$ cat src/rtl/pp_reduce_seq.sv
// Serial Booth partial-product reducer: one 4-2 compressor is reused every beat,
// folding two partial products into a running carry-save accumulator.

module compressor4_2 #(
    parameter int W = 66
) (
    input  logic [W-1:0] i0,
    input  logic [W-1:0] i1,
    input  logic [W-1:0] i2,
    input  logic [W-1:0] i3,
    input  logic         ci,
    output logic [W-1:0] d,
    output logic [W-1:0] c,
    output logic         co
);
    logic [W-1:0] s1;
    logic [W-1:0] cout_v;
    logic [W-1:0] cin_v;

    // Two cascaded full-adder rows; the first row's carries ripple one bit sideways.
    always_comb begin
        s1     = i0 ^ i1 ^ i2;
        cout_v = (i0 & i1) | (i0 & i2) | (i1 & i2);
        cin_v  = {cout_v[W-2:0], ci};
        d      = s1 ^ i3 ^ cin_v;
        c      = (s1 & i3) | (s1 & cin_v) | (i3 & cin_v);
        co     = cout_v[W-1];
    end
endmodule

// state  | meaning
// IDLE   | waiting for start, results of the last operation held
// ACC    | accepting beats, two partial products per handshake
// DONE   | one-cycle result-valid pulse
module pp_reduce_seq #(
    parameter int LENGTH = 32,
    parameter int PP_NUM = 17
) (
    input  logic                  sys_clk,
    input  logic                  sys_rst,
    input  logic                  start,
    input  logic                  pp_valid,
    output logic                  pp_ready,
    input  logic [2*LENGTH+1:0]   pp0_data,
    input  logic [2*LENGTH+1:0]   pp1_data,
    output logic                  busy,
    output logic                  done,
    output logic [2*LENGTH+1:0]   sum_out,
    output logic [2*LENGTH+1:0]   carry_out
);
    localparam int W  = 2 * LENGTH + 2;
    localparam int B  = (PP_NUM + 1) / 2;
    localparam int CW = $clog2(B + 1);
    localparam logic [CW-1:0] LAST_BEAT = CW'(B - 1);
    localparam bit ODD_PP = (PP_NUM % 2) == 1;

    typedef enum logic [1:0] {S_IDLE, S_ACC, S_DONE} state_t;

    state_t        state_q, state_d;
    logic [W-1:0]  acc_s_q, acc_s_d;
    logic [W-1:0]  acc_c_q, acc_c_d;
    logic [CW-1:0] beat_cnt_q, beat_cnt_d;
    logic          pp_ready_q, pp_ready_d;
    logic          busy_q, busy_d;
    logic          done_q, done_d;

    logic          hs;
    logic          last_beat;
    logic [W-1:0]  pp1_eff;
    logic [W-1:0]  comp_d;
    logic [W-1:0]  comp_c;
    logic          comp_co;
    logic          carry_unused;

    always_comb begin
        hs        = pp_valid & pp_ready_q;
        last_beat = beat_cnt_q == LAST_BEAT;
        // Odd count: the final beat carries only one real partial product.
        pp1_eff   = (ODD_PP && last_beat) ? '0 : pp1_data;
    end

    compressor4_2 #(.W(W)) u_comp (
        .i0 (acc_s_q),
        .i1 (acc_c_q),
        .i2 (pp0_data),
        .i3 (pp1_eff),
        .ci (1'b0),
        .d  (comp_d),
        .c  (comp_c),
        .co (comp_co)
    );

    // Bits shifted out beyond W are dropped, so the accumulator works mod 2^W.
    assign carry_unused = comp_co ^ comp_c[W-1];

    always_comb begin
        state_d    = state_q;
        acc_s_d    = acc_s_q;
        acc_c_d    = acc_c_q;
        beat_cnt_d = beat_cnt_q;
        pp_ready_d = pp_ready_q;
        busy_d     = busy_q;
        done_d     = 1'b0;
        case (state_q)
            S_IDLE: begin
                if (start) begin
                    state_d    = S_ACC;
                    acc_s_d    = '0;
                    acc_c_d    = '0;
                    beat_cnt_d = '0;
                    pp_ready_d = 1'b1;
                    busy_d     = 1'b1;
                end
            end
            S_ACC: begin
                if (hs) begin
                    acc_s_d    = comp_d;
                    acc_c_d    = {comp_c[W-2:0], 1'b0};
                    beat_cnt_d = beat_cnt_q + CW'(1);
                    if (last_beat) begin
                        state_d    = S_DONE;
                        pp_ready_d = 1'b0;
                        done_d     = 1'b1;
                    end
                end
            end
            S_DONE: begin
                state_d    = S_IDLE;
                pp_ready_d = 1'b0;
                busy_d     = 1'b0;
            end
            default: begin
                state_d    = S_IDLE;
                pp_ready_d = 1'b0;
                busy_d     = 1'b0;
            end
        endcase
    end

    always_ff @(posedge sys_clk) begin
        if (sys_rst) begin
            state_q    <= S_IDLE;
            acc_s_q    <= '0;
            acc_c_q    <= '0;
            beat_cnt_q <= '0;
            pp_ready_q <= 1'b0;
            busy_q     <= 1'b0;
            done_q     <= 1'b0;
        end else begin
            state_q    <= state_d;
            acc_s_q    <= acc_s_d;
            acc_c_q    <= acc_c_d;
            beat_cnt_q <= beat_cnt_d;
            pp_ready_q <= pp_ready_d;
            busy_q     <= busy_d;
            done_q     <= done_d;
        end
    end

    assign pp_ready  = pp_ready_q;
    assign busy      = busy_q;
    assign done      = done_q;
    assign sum_out   = acc_s_q;
    assign carry_out = acc_c_q;
endmodule

$ cat config.mk
export PLATFORM = ihp-sg13g2
export DESIGN_NAME = pp_reduce_seq
export DESIGN_NICKNAME = d
export VERILOG_FILES = /design/src/rtl/pp_reduce_seq.sv
export SDC_FILE = /design/constraint.sdc
export NUM_CORES = 1
export LEC_CHECK = 0
export ABC_AREA = 1
export BUFFER_PORTS_ARGS = -buffer_cell sg13g2_buf_2
export CAP_MARGIN = 30
export CORE_MARGIN = 30
export CORE_UTILIZATION = 30
export CTS_CLUSTER_SIZE = 8
export DETAILED_ROUTE_END_ITERATION = 16
export SYNTH_ARGS = -nofsm -noshare
export SYNTH_HDL_FRONTEND = slang
export SYNTH_SLANG_ARGS = --single-unit
export TNS_END_PERCENT = 30
$ cat constraint.sdc
create_clock -name sys_clk -period 1.1 [get_ports sys_clk]
set_clock_uncertainty 0.05 [all_clocks]
set_input_delay 0.11 -clock sys_clk [delete_from_list [all_inputs] [get_ports sys_clk]]
set_output_delay 0.11 -clock sys_clk [all_outputs]
set_load 0.005 [all_outputs]
After elaboration in Yosys (flattened, before gate mapping)

Cells that the tools add are included.

Bits in registers: 141
Bits of input ports: 136
Word-level logic and storage cells: 55
Output and inout bits: 135

$add $sub $neg: 1
Bitwise logic cells: 17
Equal/unequal tests: 5
Reductions and logical operators: 6
Multiplexer cells: 19

Operators with widths:

| operator                                             | number |
|---|---|
| AND 65 bit                                           | 6 |
| 2-to-1 mux 66 bit                                    | 4 |
| one-hot mux 66 bit (2 select lines)                  | 2 |
| XOR 66 bit                                           | 4 |
| bitwise OR 65 bit                                    | 4 |
| 2-to-1 mux 4 bit                                     | 2 |
| one-hot mux 4 bit (2 select lines)                   | 1 |
| 2-to-1 mux 2 bit                                     | 3 |
| != test 2 bit (second input constant)                | 3 |
| AND reduction 3 bit                                  | 2 |
| adder 4 x 1 -> 4 bit (second input constant)         | 1 |
| equality test 4 bit (second input constant)          | 1 |
| 2-to-1 mux 1 bit                                     | 4 |
| one-hot mux 1 bit (2 select lines)                   | 2 |
| one-hot mux 2 bit (2 select lines)                   | 1 |
| OR reduction 3 bit                                   | 1 |
| equality test 2 x 1 -> 1 bit (second input constant) | 1 |
| zero test 2 bit                                      | 1 |
| inverter 1 bit                                       | 2 |
| AND reduction 2 bit                                  | 1 |
| nonzero test 2 bit                                   | 1 |
| AND 1 bit                                            | 1 |

Logic depth before layout (Yosys ltp)

Gate-level depths: netlist (run 1).

Depth after elaboration: 8
Mapped depth: 12
Depth with buffers taken out: 9

Modules after synthesis

From an unflattened synthesis (run 1), not the netlist that was laid out.

Cells, all modules: 2132
Area total of the unflattened synthesis: 26390.4 um^2

Modules (own cells, without submodules):

| module        | area an instance (um^2) | instances | seq. area each (um^2) | cells an instance |
|---|---|---|---|---|
| compressor4_2 | 13205.2                 | 1         | 0.0                   | 1433 |
| pp_reduce_seq | 13185.2                 | 1         | 6809.4                | 699 |

Least setup slack after synthesis (run 1)

No wires, ideal clock.

Path kind: flip-flop to flip-flop
From: register beat_cnt_q[0]
To: register acc_s_q[18] (netlist: sum_out[18])
Buffers on the path: 2
Cell stages (with the launch flop): 11
Arrival time: 0.894 ns
Required time: 0.922 ns
Clock period less this slack: 1.072 ns
Slack: 0.028 ns
Library setup time: 0.128 ns
Cells stage by stage: dfrbpq_1 > nor2_2 > nand2_2 > buf_16 > buf_16 > nand2_2 > nand2b_2 > nand2_2 > nor2_1 > nand2b_2 > a21oi_2

Cells in the longest elaborated chain, start to end: 6

RTL lines:

| item                                | RTL line | source |
|---|---|---|
| from (decl)                         | 62       | `logic [CW-1:0] beat_cnt_q, beat_cnt_d;` |
| from (signal assigned)              | 153      | `beat_cnt_q <= beat_cnt_d;` |
| equality test 4 bit                 | 77       | `last_beat = beat_cnt_q == LAST_BEAT;` |
| 2-to-1 mux 66 bit                   | 79       | `pp1_eff = (ODD_PP && last_beat) ? '0 : pp1_data;` |
| XOR 66 bit (2 in a row)             | 25       | `d = s1 ^ i3 ^ cin_v;` |
| 2-to-1 mux 66 bit                   | 116      | `if (hs) begin` |
| one-hot mux 66 bit (2 select lines) | 104      | `case (state_q)` |
| to (signal assigned)                | 151      | `acc_s_q <= acc_s_d;` |
| to (decl)                           | 60       | `logic [W-1:0] acc_s_q, acc_s_d;` |

Every way passes these cells. The select of a mux whose other input is x is not followed.
A chain may end at the register's enable or synchronous reset.

Worst setup path after layout (run 1)

From: register beat_cnt_q[3]
To: register acc_s_q[15] (netlist: sum_out[15])

The elaborated chain is that of the path after synthesis.

==> impl_metrics.yaml, run 1 <==
global_route:
  grt_max_degree: 17
  antenna_found_initial: 0
  gr-total-overflow: 0
  grt_pass1_vias: 11700
  grt_pass1_wl_um: 82400
  track_usage_pct: 6.97
route:
  route.vias.total: 11600
  ant_nets: 0
  route.detailed.drc: 0
  drtPass1Iterations: 5
  viasPerCell: 5.19
  wire_per_inst_um: 24.8
  drt-initial-drc-count: 621
  routed_wl_um: 55300
worst_setup_path:
  crit_arrival_ns: 1.44
  crit_cells: 12
  critPathCaptureType: "flop"
  r2r_end: "sum_out[15]"
  worst_setup_path_start_kind: "flop"
  reg2reg_depth: 12
  cp_max_fo: 7
  r2r_slack_ns: -0.13
  r2r_start: "beat_cnt_q[3]"
  crit_family: "simple AND/OR/NAND/NOR gates"
  crit_chain: "inv_2 > nor2_2 > nand2_2 > buf_8 > buf_2 > buf_8 > nand2_2 > nand2b_2 > nand2_2 > nor2_1 > nand2b_2 > a21oi_2"
  crit_top_cell: "nand2_2"
  criticalPathCategory: "reg -> reg"
  max_stage_delay_ns: 0.17
  crit_buf_inv: 4
  crit_path_top_delay_cell: "dfrbpq_1"
  worstPathRequired_ns: 1.31
yosys:
  synth_seq_area_share_pct: 34.0
  synthFlopType: "dfrbpq_1"
  synth_cells: 1494
  syn_area_um2: 20000
  syn_avg_cell_area_um2: 13.4
  ys_types: 28
  synth_warnings: 1
  synth-seq-cells: 139
floorplan:
  pin_count: 271
  core_um2: 66400
  die_y_um: 318
  initial_core_util_pct: 30.2
  taps: 0
  die_w_um: 318
  die_area_um2: 101000
  rows: 68
final_layout:
  final_common_cell: "buf_2"
  fillers: 4158
  antenna_cells: 0
  multi_input_area_um2: 11900
  stdcell_area_um2: 28700
  layout-drive-gt1-share_pct: 34.5
  ff_latch_area_um2: 6810
  final_util_pct: 43.2
  layout_common_cells: "buf_2, nand2_1, buf_1, a21oi_1, tiehi"
  syn_to_final_growth_pct: 43.2
  fin_cells: 2230
  nets: 2357
pwr:
  intPower_uw: 12900
  peakVddDrop_v: 0.0179
  p_clk_share_pct: 38.6
  p_comb_share_pct: 17.3
  total_power_uw: 16400
  p_leak_uw: 2.55
  powerDensity_nw_per_um2: 573
  p_sw_share_pct: 21.5
  seqPwrFrac_pct: 44.1
  switchingPower_uw: 3530
timing:
  fmax_ghz: 0.816
  hold_viol_final: 0
  worst_pin_slew_ns: 0.229
  drv_fanout: 1
  final.min_clock_period_ns: 1.23
  rsz0062_at_grt: "yes"
  setup_slack_ns: -0.125
  finalSetupViolCount: 129
  drv_slew: 0
  relSlewSlack_pct: 90.9
  fin_crit_sh_pct: 111
placed_design:
  gp_congestion: 0.566
  dpl.cell_count: 2067
  dpl_worst_slack_ns: -0.132
  io_buffers: 269
  hpwl_um: 44400
  placed_area_um2: 24800
status:
  violations: "fanout limit, setup timing"
  outcome: "complete, but fails checks"
hold_path:
  min_to: "carry_out[22]"
  min_delay_path_depth: 5
  hp-class: "in -> reg"
  hp-start: "pp1_data[21]"
clock_network:
  clk_latency_ns: 0.39
  cts.reportedPaths.clkPinSlew_ns: 0.03
  cts_tree: "done"
  clkSinkCount: 139
  cts-root-buf: "buf_8"
  cts_buffer_depth: 3
  cts_made_buffers: 49
  htree_levels: 5
job:
  maxCapViolations: 0
layer usage:
layer | global-route usage [%] | wire length (um)
Metal3 | 11.3 | 24000
Metal2 | 17.1 | 29700
Metal5 | 0 | 4
Metal4 | 0.129 | 1550
worst reg2reg max path: cells and delay by family, from the launching register on:
kind / cells / stage delay [ns]
buffers and inverters: 4 / 0.33
and+or+nand+nor: 7 / 0.48
DFF: 1 / 0.17
AOI/OAI and AO/OA: 1 / 0.06
cell type report:
type	count	area share (%)
multi-input combinational	1207	41.5
timing repair buffer	597	24.0
sequential	139	23.7
clock buffer	49	5.24
tie	140	3.54
inverter	87	1.74
clock inverter	11	0.209
state kept, by name, indices dropped and copies added, names as in the netlist:
name / flops
carry_out: 65
busy: 1
done: 1
beat_cnt_q: 4
state_q: 2
sum_out: 66
cell usage after synthesis (3+ instances only):
cell type / n / area share [%]
a21oi_1: 206 / 9.3
buf_16: 12 / 2.7
nand3_1: 134 / 6.1
buf_2: 5 / 0.23
inv_1: 82 / 2.2
nand2b_1: 37 / 1.7
nor2b_1: 59 / 2.7
a21oi_2: 58 / 4.2
buf_4: 9 / 0.65
inv_4: 3 / 0.16
nor2_2: 4 / 0.22
xnor2_1: 64 / 4.6
o21ai_1: 9 / 0.41
nand2_1: 293 / 11
nand2_2: 115 / 6.2
dfrbpq_1: 139 / 34
nor3_1: 5 / 0.23
buf_8: 12 / 1.4
nand2b_2: 90 / 6.5
nor2_1: 128 / 4.6
buf_1: 21 / 0.76
metrics by stage:
stage | hold WS (ns) | setup TNS [ns]
2_1_floorplan | 0.180 | 0
3_3_place_gp | 0.239 | -7.43
3_5_place_dp | 0.250 | -7.81
4_1_cts | -0.0608 | -5.70
5_1_grt | 0.0105 | -21.38
6_report | 0.0321 | -7.37
worst max path at each step:
stage                  start            to
6_report       beat_cnt_q[3]   sum_out[15]
5_1_grt        beat_cnt_q[3]   sum_out[31]
4_1_cts        beat_cnt_q[0]   sum_out[59]
3_5_place_dp      state_q[0]  carry_out[6]
3_3_place_gp      state_q[0]  carry_out[6]
2_1_floorplan  beat_cnt_q[0]   sum_out[18]
cell families after synthesis:
logic type | share of synthesized area [%]
xor+xnor | 4.71
other cells | 0.0724
flops | 34.0
buf+inv | 8.23
compound gates | 13.9
simple gates | 39.1
what timing repair did:
item	4_1_cts	5_1_grt
setup endpoints to repair	131	137
hold buffers	49	3
gates resized for setup	67	87
pin swaps	60	33
gates cloned	0	0
setup buffers	26	26
hold endpoints to repair	55	6
power groups by stage:
stage	sequential (uW)	clock [uW]	combinational (uW)
5_1_grt	7270	6770	3120
6_report	7250	6350	2840
3_5_place_dp	7310	0	2430
3_3_place_gp	7300	0	2390
4_1_cts	7250	6490	2670
2_1_floorplan	7290	0	1470
(Power assumes the default switching activity.)
==> inputs of run 2 (changes only) <==
CELL_PAD_IN_SITES_DETAIL_PLACEMENT = 1   (was not set)
CELL_PAD_IN_SITES_GLOBAL_PLACEMENT = 1   (was not set)
CTS_CLUSTER_DIAMETER = 200   (was not set)
PLACE_DENSITY_LB_ADDON = 0.1   (was not set)
REMOVE_ABC_BUFFERS = 1   (was not set)
==> run 2 against run 1 <==
  * Combinational power is 5% lower
  * Critical path depth unchanged
  * Die area is the same
  * Critical path type unchanged
  * Hold slack better by 0.0032 ns
  * Register-to-register slack gained 0.05 ns
  * The flow still finishes with violations (fanout limit, setup timing)
==> impl_metrics.yaml, run 2 (synthesis gave the netlist of run 1 again) <==
route:
  drt-metal2-wl_um: 31300
  dr_wl_metal3_um: 26000
  wire_per_inst_um: 26.1
  route.vias.total: 11100
  drtPass1Iterations: 4
  drt-initial-drc-count: 292
  route.detailed.drc: 0
  viasPerCell: 5.05
  ant_nets: 0
  routed_wl_um: 57600
  top_layer: "Metal4"
  metal4_length_um: 291
global_route:
  antenna_found_initial: 0
  grt_pass1_vias: 12300
  grt_pass1_wl_um: 87200
  grt_max_degree: 17
  gr-total-overflow: 0
  track_usage_pct: 7.41
timing:
  fin_crit_sh_pct: 107
  relSlewSlack_pct: 91.4
  fmax_ghz: 0.852
  final.min_clock_period_ns: 1.17
  setup_slack_ns: -0.0743
  rsz0062_at_grt: "yes"
  drv_fanout: 1
  hold_viol_final: 0
  drv_slew: 0
  worst_pin_slew_ns: 0.215
  finalSetupViolCount: 81
pwr:
  p_leak_uw: 2.37
  powerDensity_nw_per_um2: 580
  peakVddDrop_v: 0.0482
  total_power_uw: 16300
floorplan:
  initial_core_util_pct: 30.2
  rows: 68
  die_y_um: 318
  core_um2: 66400
  pin_count: 271
  die_w_um: 318
  die_area_um2: 101000
  taps: 0
clock_network:
  cts_buffer_depth: 3
  clkSinkCount: 139
  cts-root-buf: "buf_8"
  clk_latency_ns: 0.38
  cts.reportedPaths.clkPinSlew_ns: 0.03
  cts_tree: "done"
  htree_levels: 5
  cts_made_buffers: 49
final_layout:
  fin_cells: 2209
  layout_common_cells: "buf_2, nand2_1, a21oi_1, buf_1, tiehi"
  stdcell_area_um2: 28100
  syn_to_final_growth_pct: 40.1
  antenna_cells: 0
  final_util_pct: 42.3
  final_common_cell: "buf_2"
  layout-drive-gt1-share_pct: 33.4
  fillers: 4921
  largest_register_ffs: 66
  nets: 2336
worst_setup_path:
  worstPathRequired_ns: 1.30
  crit_arrival_ns: 1.38
  criticalPathCategory: "reg -> reg"
  cp_max_fo: 8
  worst_setup_path_start_kind: "flop"
  reg2reg_depth: 12
  critPathCaptureType: "flop"
placed_design:
  dpl_worst_slack_ns: -0.101
  dpl.cell_count: 2093
  hpwl_um: 47900
  placed_area_um2: 25000
  io_buffers: 269
  gp_congestion: 0.551
hold_path:
  min_delay_path_depth: 5
  hp-class: "in -> reg"
status:
  outcome: "complete, but fails checks"
  violations: "fanout limit, setup timing"
job:
  maxCapViolations: 0
run 2: cell count changes in the layout (fill, tap and decap cells not counted), moves of 2 or more:
cell           delta
nor2_1            +6
nor2_2            -6
dlygate4sd3_1    -12
a21oi_1           +9
nand2_2           -2
buf_8             +5
nand2_1           +2
a21oi_2           -9
buf_2             -7
buf_1             +4
buf_16            -9
buf_4             -2
run 2: critical path: stages, from the launching register on:
cell and delay (ns):
dfrbpq_1 0.17, inv_2 0.04, nor2_2 0.06, nand2_2 0.09, buf_8 0.13, buf_16 0.09
buf_16 0.08, nand2_2 0.03, nand2b_2 0.05, nand2_2 0.05, nor2_2 0.03, nand2b_2 0.11
a21oi_2 0.05
run 2: routing by layer:
layer / vias up / GRT usage (%)
Metal2: 4886 / 17.9
Metal3: 44 / 12.3
Metal4: 0 / 0
Metal5: - / 0
Metal1: 6215 / -
run 2: metrics by stage:
stage / setup TNS, ns / hold slack, ns
final: -2.89 / 0.0353
after global routing: -15.84 / 0.0158
after CTS: -3.90 / 0.000499
after detailed placement: -7.32 / 0.271
after global placement: -3.21 / 0.263
after floorplan: -162.60 / 0.110
run 2: report_power, final:
part	total [uW]	internal, uW	switching, uW
logic	2710	1330	1380
registers	7240	7120	122
clock network	6330	4340	1990
total	16300	12800	3490
run 2: final timing paths:
kind                    to  slack, ns           from
max            sum_out[24]      -0.07  beat_cnt_q[3]
min          carry_out[12]       0.04   pp1_data[11]
min reg2reg  carry_out[61]       0.28  carry_out[61]
max reg2reg    sum_out[24]      -0.07  beat_cnt_q[3]
run 2: area by class of cell:
cell class	count	area [um^2]	share of cell area [%]
Timing Repair Buffer	576	6350	22.6
Clock buffer	49	1500	5.36
Sequential cell	139	6810	24.3
Clock inverter	11	59.9	0.213
Multi-Input combinational cell	1207	11800	42.1
Inverter	87	501	1.78
Tie cell	140	1020	3.62
run 2: what timing repair did:
action,CTS,global route
pin swaps,17,21
setup buffers,9,7
endpoints found under the setup margin,129,135
gates resized for setup,71,46
hold endpoints to repair,46,0
hold buffers,40,0
==> inputs of run 3 (changes only) <==
MAX_ROUTING_LAYER = Metal4   (was not set)
TNS_END_PERCENT = 100   (was 30)
==> run 3 against run 2 <==
  * The run still ends with fanout limit, setup timing unresolved
  * Sequential cell count stayed put
  * Clock power hardly changed
  * Final area is 4.9% higher
  * Power is 2.6% higher
  * Hold slack worse by 0.0055 ns
  * Utilization is 2.1 points higher
  * Largest cell class unchanged
  * Largest power group unchanged
  * Highest routed layer unchanged
==> impl_metrics.yaml, run 3 (synthesis gave the netlist of run 1 again) <==
status:
  outcome: "complete, but fails checks"
  violations: "fanout limit, setup timing"
route:
  viasPerCell: 5.02
  wire_per_inst_um: 26.3
  route.detailed.drc: 0
  drt-initial-drc-count: 295
  ant_nets: 0
  routed_wl_um: 58700
  drtPass1Iterations: 6
  route.vias.total: 11200
floorplan:
  die_w_um: 318
  die_area_um2: 101000
  rows: 68
  core_um2: 66400
  die_y_um: 318
  initial_core_util_pct: 30.2
  taps: 0
  pin_count: 271
timing:
  worst_pin_slew_ns: 0.219
  holdWs_ns: 0.0299
  finalSetupViolCount: 133
  fmax_ghz: 0.848
  fin_crit_sh_pct: 107
  hold_viol_final: 0
  fin_tns_setup_ns: -4.57
  drv_fanout: 1
  setup_slack_ns: -0.0795
  drv_slew: 0
  rsz0062_at_grt: "yes"
  relSlewSlack_pct: 91.2
  final.min_clock_period_ns: 1.18
final_layout:
  nets: 2356
  syn_to_final_growth_pct: 46.9
  final_common_cell: "buf_2"
  largest_register_ffs: 66
  layout_common_cells: "buf_2, nand2_1, nand2_2, buf_1, tiehi"
  antenna_cells: 0
  fillers: 4815
  layout-drive-gt1-share_pct: 38.8
clock_network:
  htree_levels: 5
  cts-root-buf: "buf_8"
  cts_tree: "done"
  cts_made_buffers: 49
  cts.reportedPaths.clkPinSlew_ns: 0.03
  clkSinkCount: 139
  clk_latency_ns: 0.38
  cts_buffer_depth: 3
worst_setup_path:
  max_stage_delay_ns: 0.17
  crit_chain: "inv_2 > nor2_2 > nand2_2 > buf_8 > buf_16 > buf_16 > nand2_2 > nand2b_2 > nand2_2 > nor2_2 > nand2b_2 > a21oi_2"
  worst_setup_path_start_kind: "flop"
  crit_path_top_delay_cell: "dfrbpq_1"
  criticalPathCategory: "reg -> reg"
  crit_arrival_ns: 1.38
  crit_buf_inv: 4
  crit_family: "simple AND/OR/NAND/NOR gates"
  r2r_slack_ns: -0.08
  critPathCaptureType: "flop"
  crit_top_cell: "nand2_2"
  cp_max_fo: 8
  worstPathRequired_ns: 1.31
pwr:
  p_leak_uw: 2.31
  peakVddDrop_v: 0.0181
  total_power_uw: 16700
  powerDensity_nw_per_um2: 567
global_route:
  grt_max_degree: 17
  track_usage_pct: 10.3
  gr-total-overflow: 0
  grt_pass1_vias: 12400
  antenna_found_initial: 0
  grt_pass1_wl_um: 87900
job:
  maxCapViolations: 0
placed_design:
  io_buffers: 269
  dpl_worst_slack_ns: -0.101
  gp_congestion: 0.687
  hpwl_um: 47900
hold_path:
  hp-class: "in -> reg"
-- run 3: changes by cell type in the layout (fill, tap and decap cells not counted), sizes merged --
cell	change
dlygate4sd3	-3
buf	+23
-- run 3: worst reg2reg max path, stage by stage, from the launching register on --
cell	delay, ns
dfrbpq_1	0.17
inv_2	0.04
nor2_2	0.06
nand2_2	0.10
buf_8	0.13
buf_16	0.10
buf_16	0.08
nand2_2	0.03
nand2b_2	0.05
nand2_2	0.05
nor2_2	0.03
nand2b_2	0.11
a21oi_2	0.06
-- run 3: layout make-up --
type	count	area (um^2)	area share, %
clock buffers	49	1500	5.11
clock inverters	11	59.9	0.203
inverters	87	503	1.71
multi-input cells	1207	12300	41.9
flip-flops and latches	139	6810	23.1
tie cells	140	1020	3.45
repair buffers	596	7230	24.5
-- run 3: final timing paths --
kind,startpoint,to,cells after the start
max,beat_cnt_q[3],sum_out[24],12
min,pp1_data[35],carry_out[36],6
min reg2reg,carry_out[62],carry_out[62],2
max reg2reg,beat_cnt_q[3],sum_out[24],12
-- run 3: where the power goes --
group | switching (uW) | internal [uW]
combinational | 1500 | 1620
sequential | 128 | 7120
clock | 2000 | 4340
-- run 3: what timing repair did --
item | CTS | global route
pin swaps | 35 | 70
setup endpoints to repair | 129 | 137
gates resized for setup | 103 | 176
hold buffers | 37 | 0
setup buffers | 29 | 22
hold endpoints to repair | 43 | 0
-- run 3: layer usage --
layer | vias up | wire length [um] | GRT usage [%] | part of all wire, %
Metal1 | 6254 | - | - | -
Metal2 | 4876 | 32200 | 18.1 | 55
Metal3 | 59 | 26300 | 12.3 | 45
Metal4 | 0 | 228 | 0 | 0.39
Metal5 | - | 0 | - | 0
-- run 3: per-stage QoR --
stage | instance area [um^2] | instances | util, %
after floorplan | 19900 | 1573 | -
after global placement | 25000 | 2093 | 37.7
after detailed placement | 25000 | 2093 | 37.7
after CTS | 28200 | 2219 | 42.4
after global routing | 29500 | 2229 | 44.4
final | 29500 | 2229 | 44.4
